## config.mk

```make
export PLATFORM = ihp-sg13g2
export DESIGN_NAME = cpu
export DESIGN_NICKNAME = d
export VERILOG_FILES = /design/src/rtl/cpu.sv
export SDC_FILE = /design/constraint.sdc
export NUM_CORES = 1
export LEC_CHECK = 0
export ABC_AREA = 1
export BUFFER_PORTS_ARGS = -buffer_cell sg13g2_buf_2
export CAP_MARGIN = 20
export CORE_AREA = 20 20 83 86
export DETAILED_ROUTE_END_ITERATION = 8
export DIE_AREA = 0 0 103 106
export GPL_ROUTABILITY_DRIVEN = 0
export MAX_ROUTING_LAYER = Metal4
export PLACE_DENSITY = 0.62
export SLEW_MARGIN = 20
export SYNTH_ARGS = -nofsm -noshare
export SYNTH_HDL_FRONTEND = slang
export SYNTH_SLANG_ARGS = --single-unit
```

## constraint.sdc

```tcl
create_clock -name clk -period 0.8 [get_ports clk]
set_input_delay 0.08 -clock clk [delete_from_list [all_inputs] [get_ports clk]]
set_output_delay 0.08 -clock clk [all_outputs]
set_load 0.02 [all_outputs]
```

## src/rtl/cpu.sv

```systemverilog
`default_nettype none
// ============================================================================
// Module      : cpu
// Description : Minimal 8051-style accumulator CPU core. It fetches opcodes
//               and optional operand bytes over a read-only 8-bit program bus
//               and executes accumulator and carry instructions.
//               Optional feature macro: CPU_IMM_EN enables the two-byte
//               opcodes MOV A,#d (0x74), ADD A,#d (0x24) and SJMP rel (0x80).
// Revision    : 1.0 - initial release
// ============================================================================
module cpu (
  input  logic       clk,
  input  logic       reset,      // asynchronous, active-low
  inout  wire  [7:0] data_bus,   // sampled only; never driven by the CPU
  output logic [7:0] addr_bus,
  output logic       read_en
);

  typedef enum logic [1:0] {
    S_IDLE  = 2'd0,
    S_FETCH = 2'd1,
    S_OPND  = 2'd2,
    S_EXEC  = 2'd3
  } state_t;

  state_t     state_q, state_d;
  logic [7:0] pc_q, pc_d;
  logic [7:0] ir_q, ir_d;
  logic [7:0] acc_q, acc_d;
  logic       cy_q, cy_d;
  // Address of the most recent bus read, shown on addr_bus while idle/executing
  logic [7:0] addr_hold_q, addr_hold_d;

  // Architectural names used by hierarchical observers and by the logic below
  state_t     state;
  logic [7:0] pc;
  logic [7:0] ir;
  logic [7:0] acc;
  logic       cy;

  assign state = state_q;
  assign pc    = pc_q;
  assign ir    = ir_q;
  assign acc   = acc_q;
  assign cy    = cy_q;

`ifdef CPU_IMM_EN
  logic [7:0] imm_q, imm_d;
  logic [7:0] imm;
  assign imm = imm_q;
`endif

  // State register and architectural registers; reset aborts any instruction
  always_ff @(posedge clk or negedge reset) begin
    if (!reset) begin
      state_q     <= S_IDLE;
      pc_q        <= 8'h00;
      ir_q        <= 8'h00;
      acc_q       <= 8'h00;
      cy_q        <= 1'b0;
      addr_hold_q <= 8'h00;
`ifdef CPU_IMM_EN
      imm_q       <= 8'h00;
`endif
    end else begin
      state_q     <= state_d;
      pc_q        <= pc_d;
      ir_q        <= ir_d;
      acc_q       <= acc_d;
      cy_q        <= cy_d;
      addr_hold_q <= addr_hold_d;
`ifdef CPU_IMM_EN
      imm_q       <= imm_d;
`endif
    end
  end

  // Next-state, bus outputs and instruction execution
  always_comb begin
    state_d     = state;
    pc_d        = pc;
    ir_d        = ir;
    acc_d       = acc;
    cy_d        = cy;
    addr_hold_d = addr_hold_q;
`ifdef CPU_IMM_EN
    imm_d       = imm;
`endif
    read_en     = 1'b0;
    addr_bus    = addr_hold_q;

    case (state)
      S_IDLE: begin
        state_d = S_FETCH;
      end

      S_FETCH: begin
        read_en     = 1'b1;
        addr_bus    = pc;
        addr_hold_d = pc;
        ir_d        = data_bus;
        pc_d        = pc + 8'd1;
`ifdef CPU_IMM_EN
        // Operand-bearing opcodes are recognised straight off the bus
        if (data_bus == 8'h74 || data_bus == 8'h24 || data_bus == 8'h80)
          state_d = S_OPND;
        else
          state_d = S_EXEC;
`else
        state_d = S_EXEC;
`endif
      end

`ifdef CPU_IMM_EN
      S_OPND: begin
        read_en     = 1'b1;
        addr_bus    = pc;
        addr_hold_d = pc;
        imm_d       = data_bus;
        pc_d        = pc + 8'd1;
        state_d     = S_EXEC;
      end
`endif

      S_EXEC: begin
        state_d = S_FETCH;
        case (ir)
          8'h04: acc_d = acc + 8'd1;
          8'h14: acc_d = acc - 8'd1;
          8'hE4: acc_d = 8'h00;
          8'hF4: acc_d = ~acc;
          8'h23: acc_d = {acc[6:0], acc[7]};
          8'h03: acc_d = {acc[0], acc[7:1]};
          8'h33: {cy_d, acc_d} = {acc, cy};
          8'h13: {acc_d, cy_d} = {cy, acc};
          8'hC3: cy_d = 1'b0;
          8'hD3: cy_d = 1'b1;
`ifdef CPU_IMM_EN
          8'h74: acc_d = imm;
          8'h24: {cy_d, acc_d} = {1'b0, acc} + {1'b0, imm};
          // pc already points past the operand; 8-bit add equals sign-extended offset
          8'h80: pc_d = pc + imm;
`endif
          default: ; // NOP and all undefined opcodes
        endcase
      end

      default: begin
        state_d = S_IDLE;
      end
    endcase
  end

endmodule
`default_nettype wire

```

== Word-level counts from Yosys, hierarchy flattened ==
Cells that the tools add are included.
Word-level totals
  register bits: 18
  latch bits: 0
  RAM bits: 0
  bits in read-only memories: 0
  output and inout port bits: 17
  word-level logic and storage cells: 11
  memories: 0
Operators by class
  add/sub/neg operators: 1
  $mul: 0
  div/mod/pow operators: 0
  $lt $le $gt $ge: 0
  eq/ne operators: 2
  shift operators: 0
  multiplexer cells: 3
  bitwise logic cells: 0
  reductions and logical operators: 2
Operators by type and width (number)
  $add 8x1->8 const B: 1
  $mux 8: 1
  $pmux 2 s2: 1
  $eq 2x1->1 const B: 1
  $eq 2x2->1 const B: 1
  $logic_not 2->1: 1
  $reduce_or 2->1: 1
  $mux 1: 1

== Depth between registers and ports, before layout ==
Gate-level depths: netlist (run 1).
  depth in word-level cells: 3
  depth in mapped cells: 6
  depth with buffers taken out: 6

== Least setup slack after synthesis (run 1) ==
No wires, ideal clock.
  path kind: flip-flop to flip-flop
  start point: reg state_q[0] (netlist: state[0])
  end point: reg addr_hold_q[2]
  library setup time: 0.188 ns
  data arrival time: 0.661 ns
  data required time: 0.612 ns
  slack: -0.050 ns
  stages on the path, launching flop included: 4
  path through: dfrbpq_1 > nand2_2 > buf_4 > o21ai_1
On the way
  longest elaborated chain between the ends: 2
Ends and longest elaborated chain
  start, declared: RTL line 26  | state_t state_q, state_d;
  start signal, assigned: RTL line 66  | state_q <= state_d;
  $eq 2x1->1
  $mux 8
  via addr_bus[2]: RTL line 15  | output logic [7:0] addr_bus,
  end signal, assigned: RTL line 71  | addr_hold_q <= addr_hold_d;
  end, declared: RTL line 32  | logic [7:0] addr_hold_q, addr_hold_d;
The timed path passes the listed nets, and every way through them passes these cells.
A chain may end at the register's enable or synchronous reset.

== Final worst setup path (run 1) ==
  start point: reg state_q[1] (netlist: state[1])
  end point: out addr_bus[7]
On the way
  longest elaborated chain between the ends: 2
Ends and longest elaborated chain
  $eq 2x1->1: RTL line 92  | case (state)
  $mux 8
  end, declared: RTL line 15
Every way passes these cells.

==> flow_summary.ini, run 1 <==
[finish]
seqCellArea_um2 = 885
drive_gt1_frac = 0.286
area_growth_syn_to_layout_pct = 27.8
fin_nets = 122
multi_input_area_um2 = 445
diodes = 0
n_fill_cell = 237
final_cells = 112
fin_area_um2 = 1780

[global_routing]
grt_use_total = 0.0466
use_metal3 = 0.0520
top_usage_layer = Metal2
grt_max_degree = 9
first_global_vias = 653
metal4_usage = 0
gr-total-overflow = 0
grt_pass1_wl_um = 3770
metal2_usage = 0.0855
grt_antenna_before_repair = 0

[clock_network]
cts.sinks = 18
clockRootBuffer = buf_2
cts_tree = done
clockBufferDepth = 2
cts_made_buffers = 5
clk_pin_slew_ps = 60
postCtsHoldBufs = 0
htree_levels = 2
clkLatencyLatePin_ps = 190

[route]
totalWireLength_um = 2170
wl_metal2_um = 1190
dr_total_vias = 578
wl_metal4_um = 16
drc = 0
first_pass_iters = 4
vias_per_cell = 5.16
wl_per_cell_um = 19.3
dr_wl_metal3_um = 955
first_iter_violations = 25
ant_nets = 0

[placement]
preCtsSetupSlack_ps = 26.5
port_buffers = 10
dpl.hpwl_um = 1500
dpl_cell_area_um2 = 1550
dpl.cell_count = 90

[logic_synthesis]
yosysWarningCount = 1
synth_cell_types = 17
syn_area_um2 = 1390
ys_seq_area_frac = 0.634
synth_top_cell_by_area = dfrbpq_1
synth_ff_type = dfrbpq_1
synth_nets = 84
yosysMostFrequentCell = dfrbpq_1
syn_avg_cell_area_um2 = 18.8
synth_common_cells = dfrbpq_1, nand2_1, nand3_1
synth.top_cell.area_share = 0.634
synth-seq-cells = 18
synth_area_leaders = dfrbpq_1, nand2_1, nand3_1, xnor2_1, o21ai_1
netlist_instances = 74

[timing]
slew_violations = 0
finalHoldViolCount = 0
fin_ws_ps = -165
finalCriticalPeriod_ps = 965
slew_headroom = 0.942
period_share = 1.21
fanout_violations = 0
untimed_endpoints = 8
worst_slew_pin_slew_ps = 145
fin_skew_ps = 3.70
setup_viol = 10
max_freq_ghz = 1.04
rsz0062_at_grt = true

[setup_path]
crit_start = state[1]
cp_cell_sequence = inv_4, nand2_2, buf_8, o21ai_1, buf_2
path_class = register to primary output
cp_data_required_time_ps = 720
crit_fanout = 6
crit_slowest_cell = dfrbpq_2
crit_arrival_ps = 880
r2r_start = state[1]
cp-start-kind = register
slowest_delay_ps = 200
critPathCaptureType = primary output

[die]
initial_core_util = 0.369
io_pins = 19
core_area_um2 = 3770
num_tap_cells = 0
dieArea_um2 = 10900
rows = 16
die-width_um = 103
die_height_um = 106

[power_and_ir_drop]
vdd.ir_drop.worst_mv = 14.8
power_density_nw_per_um2 = 853
p_leak_uw = 0.132
design_power_total_uw = 1520

[flow_run]
cap_violations = 0

[run_status]
status = finished, violations left
violations = negative setup slack

[worst_hold_path]
min_path_type = primary input to asynchronous set/reset pin
[cells by family (layout without fill, tap and decap cells)]
group,Yosys count,in the layout,share of synthesized area
flops,18,18,0.634
mux,1,1,0.0130
buf+inv,9,47,0.0469
simple gates,35,35,0.214
xor+xnor,4,4,0.0417
compound gates,7,7,0.0508
[stage by stage]
stage	utilization	TNS [ps]	hold WS, ps
after floorplan	-	-174	177
after global placement	0.411	0	268
after detailed placement	0.411	0	271
after CTS	0.466	-1460	68.9
after global routing	0.471	-2600	47.6
final	0.471	-1240	79.6
[state kept, by name, indices dropped and copies added (netlist names)]
| register | flops |
|---|---|
| addr_hold_q | 8 |
| pc | 8 |
| state | 2 |
[repair_timing]
item | CTS | global route
setup endpoints to repair | 8 | 19
gates resized for setup | 4 | 3
setup buffers | 15 | 5
pin swaps | 2 | 2
[layer usage]
| layer | part of all wire | vias up |
|---|---|---|
| Metal1 | - | 324 |
| Metal2 | 0.55 | 250 |
| Metal3 | 0.44 | 4 |
| Metal4 | 0.0074 | 0 |
| Metal5 | 0 | - |
[critical path, delay by kind of cell (launching register included)]
| family | cells | cell delay (ps) |
|---|---|---|
| compound gates | 1 | 120 |
| flops | 1 | 200 |
| simple gates | 1 | 100 |
| buf+inv | 3 | 280 |
[where the power goes]
part	switching (uW)	total, uW	internal (uW)
Combinational	11.8	15.7	3.87
Sequential	0	1170	1170
Clock	201	333	132
[cells in the final DEF (no fill, tap or decap)]
cell,n
a21o_1,2
buf_1,15
buf_2,16
buf_4,1
buf_8,5
dfrbpq_1,16
dfrbpq_2,2
inv_1,8
inv_2,1
inv_4,1
mux2_1,1
nand2_1,13
nand2_2,2
nand2b_1,1
nand3_1,9
nor2_1,5
nor2_2,3
nor2b_1,1
nor2b_2,1
o21ai_1,5
xnor2_1,4
[final timing paths]
kind                                  endpoint  slack (ps)  cells after the start
worst max-delay path               addr_bus[7]        -160                      5
worst min-delay path            addr_hold_q[5]          80                      1
worst max register to register           pc[5]         -40                      8
worst min register to register           pc[7]         300                      2
max in group asynchronous       addr_hold_q[7]         520                      2
min in group clk                         pc[7]         300                      2
[layout make-up]
class,count,area share
multi-input combinational,47,0.250
inverter,8,0.0286
timing repair buffer,32,0.192
clock inverter,2,0.00612
clock buffer,5,0.0255
sequential,18,0.498
No activity file was read; power rests on OpenSTA's default activity.
==> run 2, diff against run 1 <==
--- a/config.mk
+++ b/config.mk
@@ -12,8 +12,8 @@
 export DETAILED_ROUTE_END_ITERATION = 8
 export DIE_AREA = 0 0 103 106
 export GPL_ROUTABILITY_DRIVEN = 0
+export HOLD_SLACK_MARGIN = 0.03
 export MAX_ROUTING_LAYER = Metal4
-export PLACE_DENSITY = 0.62
 export SLEW_MARGIN = 20
 export SYNTH_ARGS = -nofsm -noshare
 export SYNTH_HDL_FRONTEND = slang
==> flow_summary.ini, run 2 (same netlist as run 1, synthesis figures left out) <==
[run_status]
status = finished, violations left
violations = negative setup slack

[route]
first_iter_violations = 28
vias_per_cell = 5.07
wl_metal2_um = 1230
wl_metal4_um = 24
dr_wl_metal3_um = 802
first_pass_iters = 4
wl_per_cell_um = 19.2
ant_nets = 0
dr_total_vias = 542
drc = 0
totalWireLength_um = 2060
highest_layer = Metal4

[global_routing]
grt_use_total = 0.0399
grt_pass1_wl_um = 3240
gr-total-overflow = 0
first_global_vias = 565
grt_max_degree = 9
grt_antenna_before_repair = 0

[setup_path]
critPathCaptureType = primary output
path_class = register to primary output
cp_cell_sequence = inv_4, nand2_2, buf_8, nor2_2, a21o_1, buf_8
crit_fanout = 7
crit_top_cell = buf_8
crit_arrival_ps = 860
cp_data_required_time_ps = 720
crit_slowest_cell = dfrbpq_2
slowest_delay_ps = 210
cp-start-kind = register

[clock_network]
cts_made_buffers = 5
cts_tree = done
htree_levels = 2
clk_pin_slew_ps = 70
clkLatencyLatePin_ps = 190
clockBufferDepth = 2
clockRootBuffer = buf_2
cts.sinks = 18

[die]
core_area_um2 = 3770
dieArea_um2 = 10900
io_pins = 19
rows = 16
initial_core_util = 0.369
num_tap_cells = 0
die-width_um = 103
die_height_um = 106

[power_and_ir_drop]
pwr-share-comb = 0.010
p_leak_uw = 0.135
power_density_nw_per_um2 = 869
p_switching_uw = 208
vdd.ir_drop.worst_mv = 10.9
internal_power_uw = 1320
power_frac_seq = 0.766
pwr-share-clk = 0.224
p_sw_frac = 0.136

[finish]
multi_input_area_um2 = 452
seqCellArea_um2 = 885
fin_area_um2 = 1750
fin_nets = 116
drive_gt1_frac = 0.299
mostFrequentLayoutCell = dfrbpq_1
area_growth_syn_to_layout_pct = 26.1
final_cell_mix = dfrbpq_1, buf_2, nand2_1, buf_1, nand3_1
diodes = 0
n_fill_cell = 231
fin_util = 0.465

[timing]
fin_skew_ps = 13.5
untimed_endpoints = 8
slew_violations = 0
fanout_violations = 0
max_freq_ghz = 1.06
setup_viol = 10
worst_slew_pin_slew_ps = 144
period_share = 1.18
finalCriticalPeriod_ps = 944
rsz0062_at_grt = true
slew_headroom = 0.943
fin_ws_ps = -144
finalHoldViolCount = 0

[flow_run]
cap_violations = 0

[worst_hold_path]
min_path_type = primary input to asynchronous set/reset pin

[placement]
dpl.hpwl_um = 1420
port_buffers = 10
preCtsSetupSlack_ps = 34.9
dpl_cell_area_um2 = 1550
run 2: changes by cell type in the layout (fill, tap and decap cells not counted), sizes merged:
cell / change
buf: -5
run 2: final timing paths:
kind	from	endpoint	slack (ps)	cells past startpoint
max	state[1]	addr_bus[6]	-140	6
min	reset	addr_hold_q[5]	110	1
max reg2reg	state[1]	pc[5]	-10	8
min reg2reg	pc[7]	pc[7]	290	2
max in group asynchronous	reset	addr_hold_q[0]	500	2
min in group clk	pc[7]	pc[7]	290	2
run 2: final cells by class:
class                      count  share of cell area
sequential                    18               0.505
multi-input combinational     47               0.257
clock inverter                 2             0.00620
inverter                       8              0.0290
clock buffer                   6              0.0300
timing repair buffer          26               0.173
run 2: metrics by stage:
stage / setup TNS, ps / hold WS, ps / std cells / power (uW)
global route: -1840 / 86.1 / 107 / 1580
floorplan: -174 / 177 / 74 / 1190
CTS: -1140 / 99.7 / 107 / 1540
global placement: 0 / 270 / 89 / 1200
finish: -1010 / 106 / 107 / 1530
detailed placement: 0 / 275 / 89 / 1200
run 2: routing by layer:
metal / global-route usage / vias to the layer above
Metal2: 0.0745 / 224
Metal4: 0 / 0
Metal3: 0.0438 / 4
Metal1: - / 314
Metal5: - / -
run 2: worst max-delay path: cells and delay by family, from the launching register on:
family	cells	cell delay, ps
and+or+nand+nor	2	150
buffers and inverters	3	230
DFF	1	210
AOI/OAI and AO/OA	1	100
run 2: power groups by stage:
stage	registers, uW	clock network [uW]	logic, uW
final	1170	342	15.4
after global routing	1160	394	16.8
after CTS	1170	352	15.8
after detailed placement	1190	0	16.0
after global placement	1190	0	15.7
after floorplan	1190	0	0.00694
run 2: repair_timing:
| action | 4_1_cts | 5_1_grt |
|---|---|---|
| setup buffers | 10 | 4 |
| gates resized for setup | 2 | 5 |
| pin swaps | 1 | 3 |
| endpoints found under the hold margin | 0 | 0 |
| setup endpoints to repair | 8 | 13 |
| cloned | 0 | 0 |
| hold buffers | 0 | 0 |
==> run 3, diff against run 2 <==
--- a/config.mk
+++ b/config.mk
@@ -5,15 +5,15 @@
 export SDC_FILE = /design/constraint.sdc
 export NUM_CORES = 1
 export LEC_CHECK = 0
-export ABC_AREA = 1
+export ABC_AREA = 0
 export BUFFER_PORTS_ARGS = -buffer_cell sg13g2_buf_2
-export CAP_MARGIN = 20
 export CORE_AREA = 20 20 83 86
 export DETAILED_ROUTE_END_ITERATION = 8
 export DIE_AREA = 0 0 103 106
 export GPL_ROUTABILITY_DRIVEN = 0
 export HOLD_SLACK_MARGIN = 0.03
 export MAX_ROUTING_LAYER = Metal4
+export RECOVER_POWER = 100
 export SLEW_MARGIN = 20
 export SYNTH_ARGS = -nofsm -noshare
 export SYNTH_HDL_FRONTEND = slang
==> flow_summary.ini, run 3 <==
[timing]
finalCriticalPeriod_ps = 962
whs_ps = 119
setup_viol = 15
worst_slew_pin_slew_ps = 225
fin_ws_ps = -162
period_share = 1.20
finalHoldViolCount = 0
slew_headroom = 0.910
fin_skew_ps = 9.60
slew_violations = 0
max_freq_ghz = 1.04
untimed_endpoints = 8
fanout_violations = 0
rsz0062_at_grt = true

[clock_network]
cts.sinks = 18
clockBufferDepth = 2
clockRootBuffer = buf_2
clk_pin_slew_ps = 60
postCtsHoldBufs = 0
cts_tree = done
clkLatencyLatePin_ps = 190
cts_made_buffers = 5
htree_levels = 2

[global_routing]
grt_max_degree = 9
grt_pass1_wl_um = 3020
grt_antenna_before_repair = 0
gr-total-overflow = 0
grt_use_total = 0.0376
first_global_vias = 501

[die]
initial_core_util = 0.340
rows = 16
io_pins = 19
die_height_um = 106
die-width_um = 103
core_area_um2 = 3770
dieArea_um2 = 10900
num_tap_cells = 0

[finish]
final_cells = 94
final_cell_mix = buf_2, buf_1, dfrbpq_1
fin_nets = 104
fin_area_um2 = 1690
area_growth_syn_to_layout_pct = 31.7
fin_util = 0.448
drive_gt1_frac = 0.319
diodes = 0
n_fill_cell = 226

[logic_synthesis]
synth_cell_types = 15
ys_seq_area_frac = 0.687
syn_avg_cell_area_um2 = 24.2
synth_nets = 63
synth_area_leaders = dfrbpq_1, mux2_1, xnor2_1, nand2_1, xor2_1
synth_top_cell_by_area = dfrbpq_1
synth_compound_area_frac = 0.0212
synth_ff_type = dfrbpq_1
yosysMostFrequentCell = dfrbpq_1
synth_common_cells = dfrbpq_1, xnor2_1, mux2_1
yosysWarningCount = 1
synth-seq-cells = 18
yosys.area_share.simple = 0.0976
synth_comb_area_leader = simple AND/OR/NAND/NOR gates
synth.top_cell.area_share = 0.687
muxShareOfSynthArea = 0.0707
synthXorXnorAreaFrac = 0.0905
syn_area_um2 = 1280
netlist_instances = 53

[setup_path]
crit_slowest_cell = dfrbpq_1
cp-start-kind = register
path_class = register to primary output
cp_data_required_time_ps = 720
cp_cell_sequence = nand2b_2, buf_2, mux2_1, buf_8
crit_family = flip-flops
crit_fanout = 4
critPathBufInv = 2
critPathCaptureType = primary output
rr_worst_depth = 7
slowest_delay_ps = 200
crit_arrival_ps = 880
crit_cells = 4

[power_and_ir_drop]
power_density_nw_per_um2 = 896
vdd.ir_drop.worst_mv = 14.0
p_leak_uw = 0.140
design_power_total_uw = 1510

[placement]
dpl_cell_area_um2 = 1460
dpl.hpwl_um = 1320
dpl.cell_count = 75
port_buffers = 10

[route]
drc = 0
first_iter_violations = 38
first_pass_iters = 4
ant_nets = 0
dr_total_vias = 484
wl_per_cell_um = 20.5
vias_per_cell = 5.15
totalWireLength_um = 1930

[flow_run]
cap_violations = 0

[worst_hold_path]
min_path_type = primary input to asynchronous set/reset pin

[run_status]
status = finished, violations left
violations = negative setup slack
-- run 3: changes by cell type after synthesis, moves of 3 or more --
cell     change
nand2_1      -9
nor2_1       -4
mux2_1       +4
nor2_2       -3
nand3_1      -9
inv_1        -3
-- run 3: where the power goes --
group | switching [uW] | total (uW) | internal [uW]
clock | 200 | 332 | 132
combinational | 11.3 | 13.6 | 2.24
sequential | 0 | 1170 | 1170
total | 211 | 1510 | 1300
-- run 3: layer usage --
| layer | wire, um | vias up | track usage | share of wire |
|---|---|---|---|---|
| Metal1 | - | 268 | - | - |
| Metal3 | 926 | 2 | 0.0444 | 0.48 |
| Metal4 | 6 | 0 | 0 | 0.0031 |
| Metal5 | 0 | - | - | 0 |
| Metal2 | 992 | 214 | 0.0657 | 0.52 |
-- run 3: through the flow --
step | setup slack [ps] | setup TNS, ps
global placement | -4.30 | -8.43
floorplan | 2.91 | 0
finish | -162 | -1710
CTS | -169 | -1420
global route | -239 | -2670
detailed placement | -32.1 | -104
-- run 3: final cells by class --
type	instances	area [um2]	area share
clock buffers	5	45.4	0.0269
inverters	4	27.2	0.0161
clock inverters	2	10.9	0.00644
flip-flops and latches	18	884	0.523
multi-input cells	30	388	0.230
repair buffers	35	334	0.198
-- run 3: repair_timing --
item / 4_1_cts / 5_1_grt
pin swaps: 3 / 6
gates resized for setup: 7 / 7
setup endpoints to repair: 11 / 16
setup buffers: 6 / 8
-- run 3: final timing paths --
| kind | slack (ps) | from | endpoint |
|---|---|---|---|
| max | -160 | state[1] | addr_bus[6] |
| min | 120 | reset | addr_hold_q[4] |
| max reg2reg | -140 | state[1] | pc[4] |
| min reg2reg | 280 | pc[7] | pc[7] |
| max in group asynchronous | 390 | reset | addr_hold_q[1] |
| min in group clk | 280 | pc[7] | pc[7] |
-- run 3: cells by family after synthesis --
kind of cell    after synthesis
compound gates                3
xor+xnor                      8
buf+inv                       5
flops                        18
mux                           5
simple gates                 14
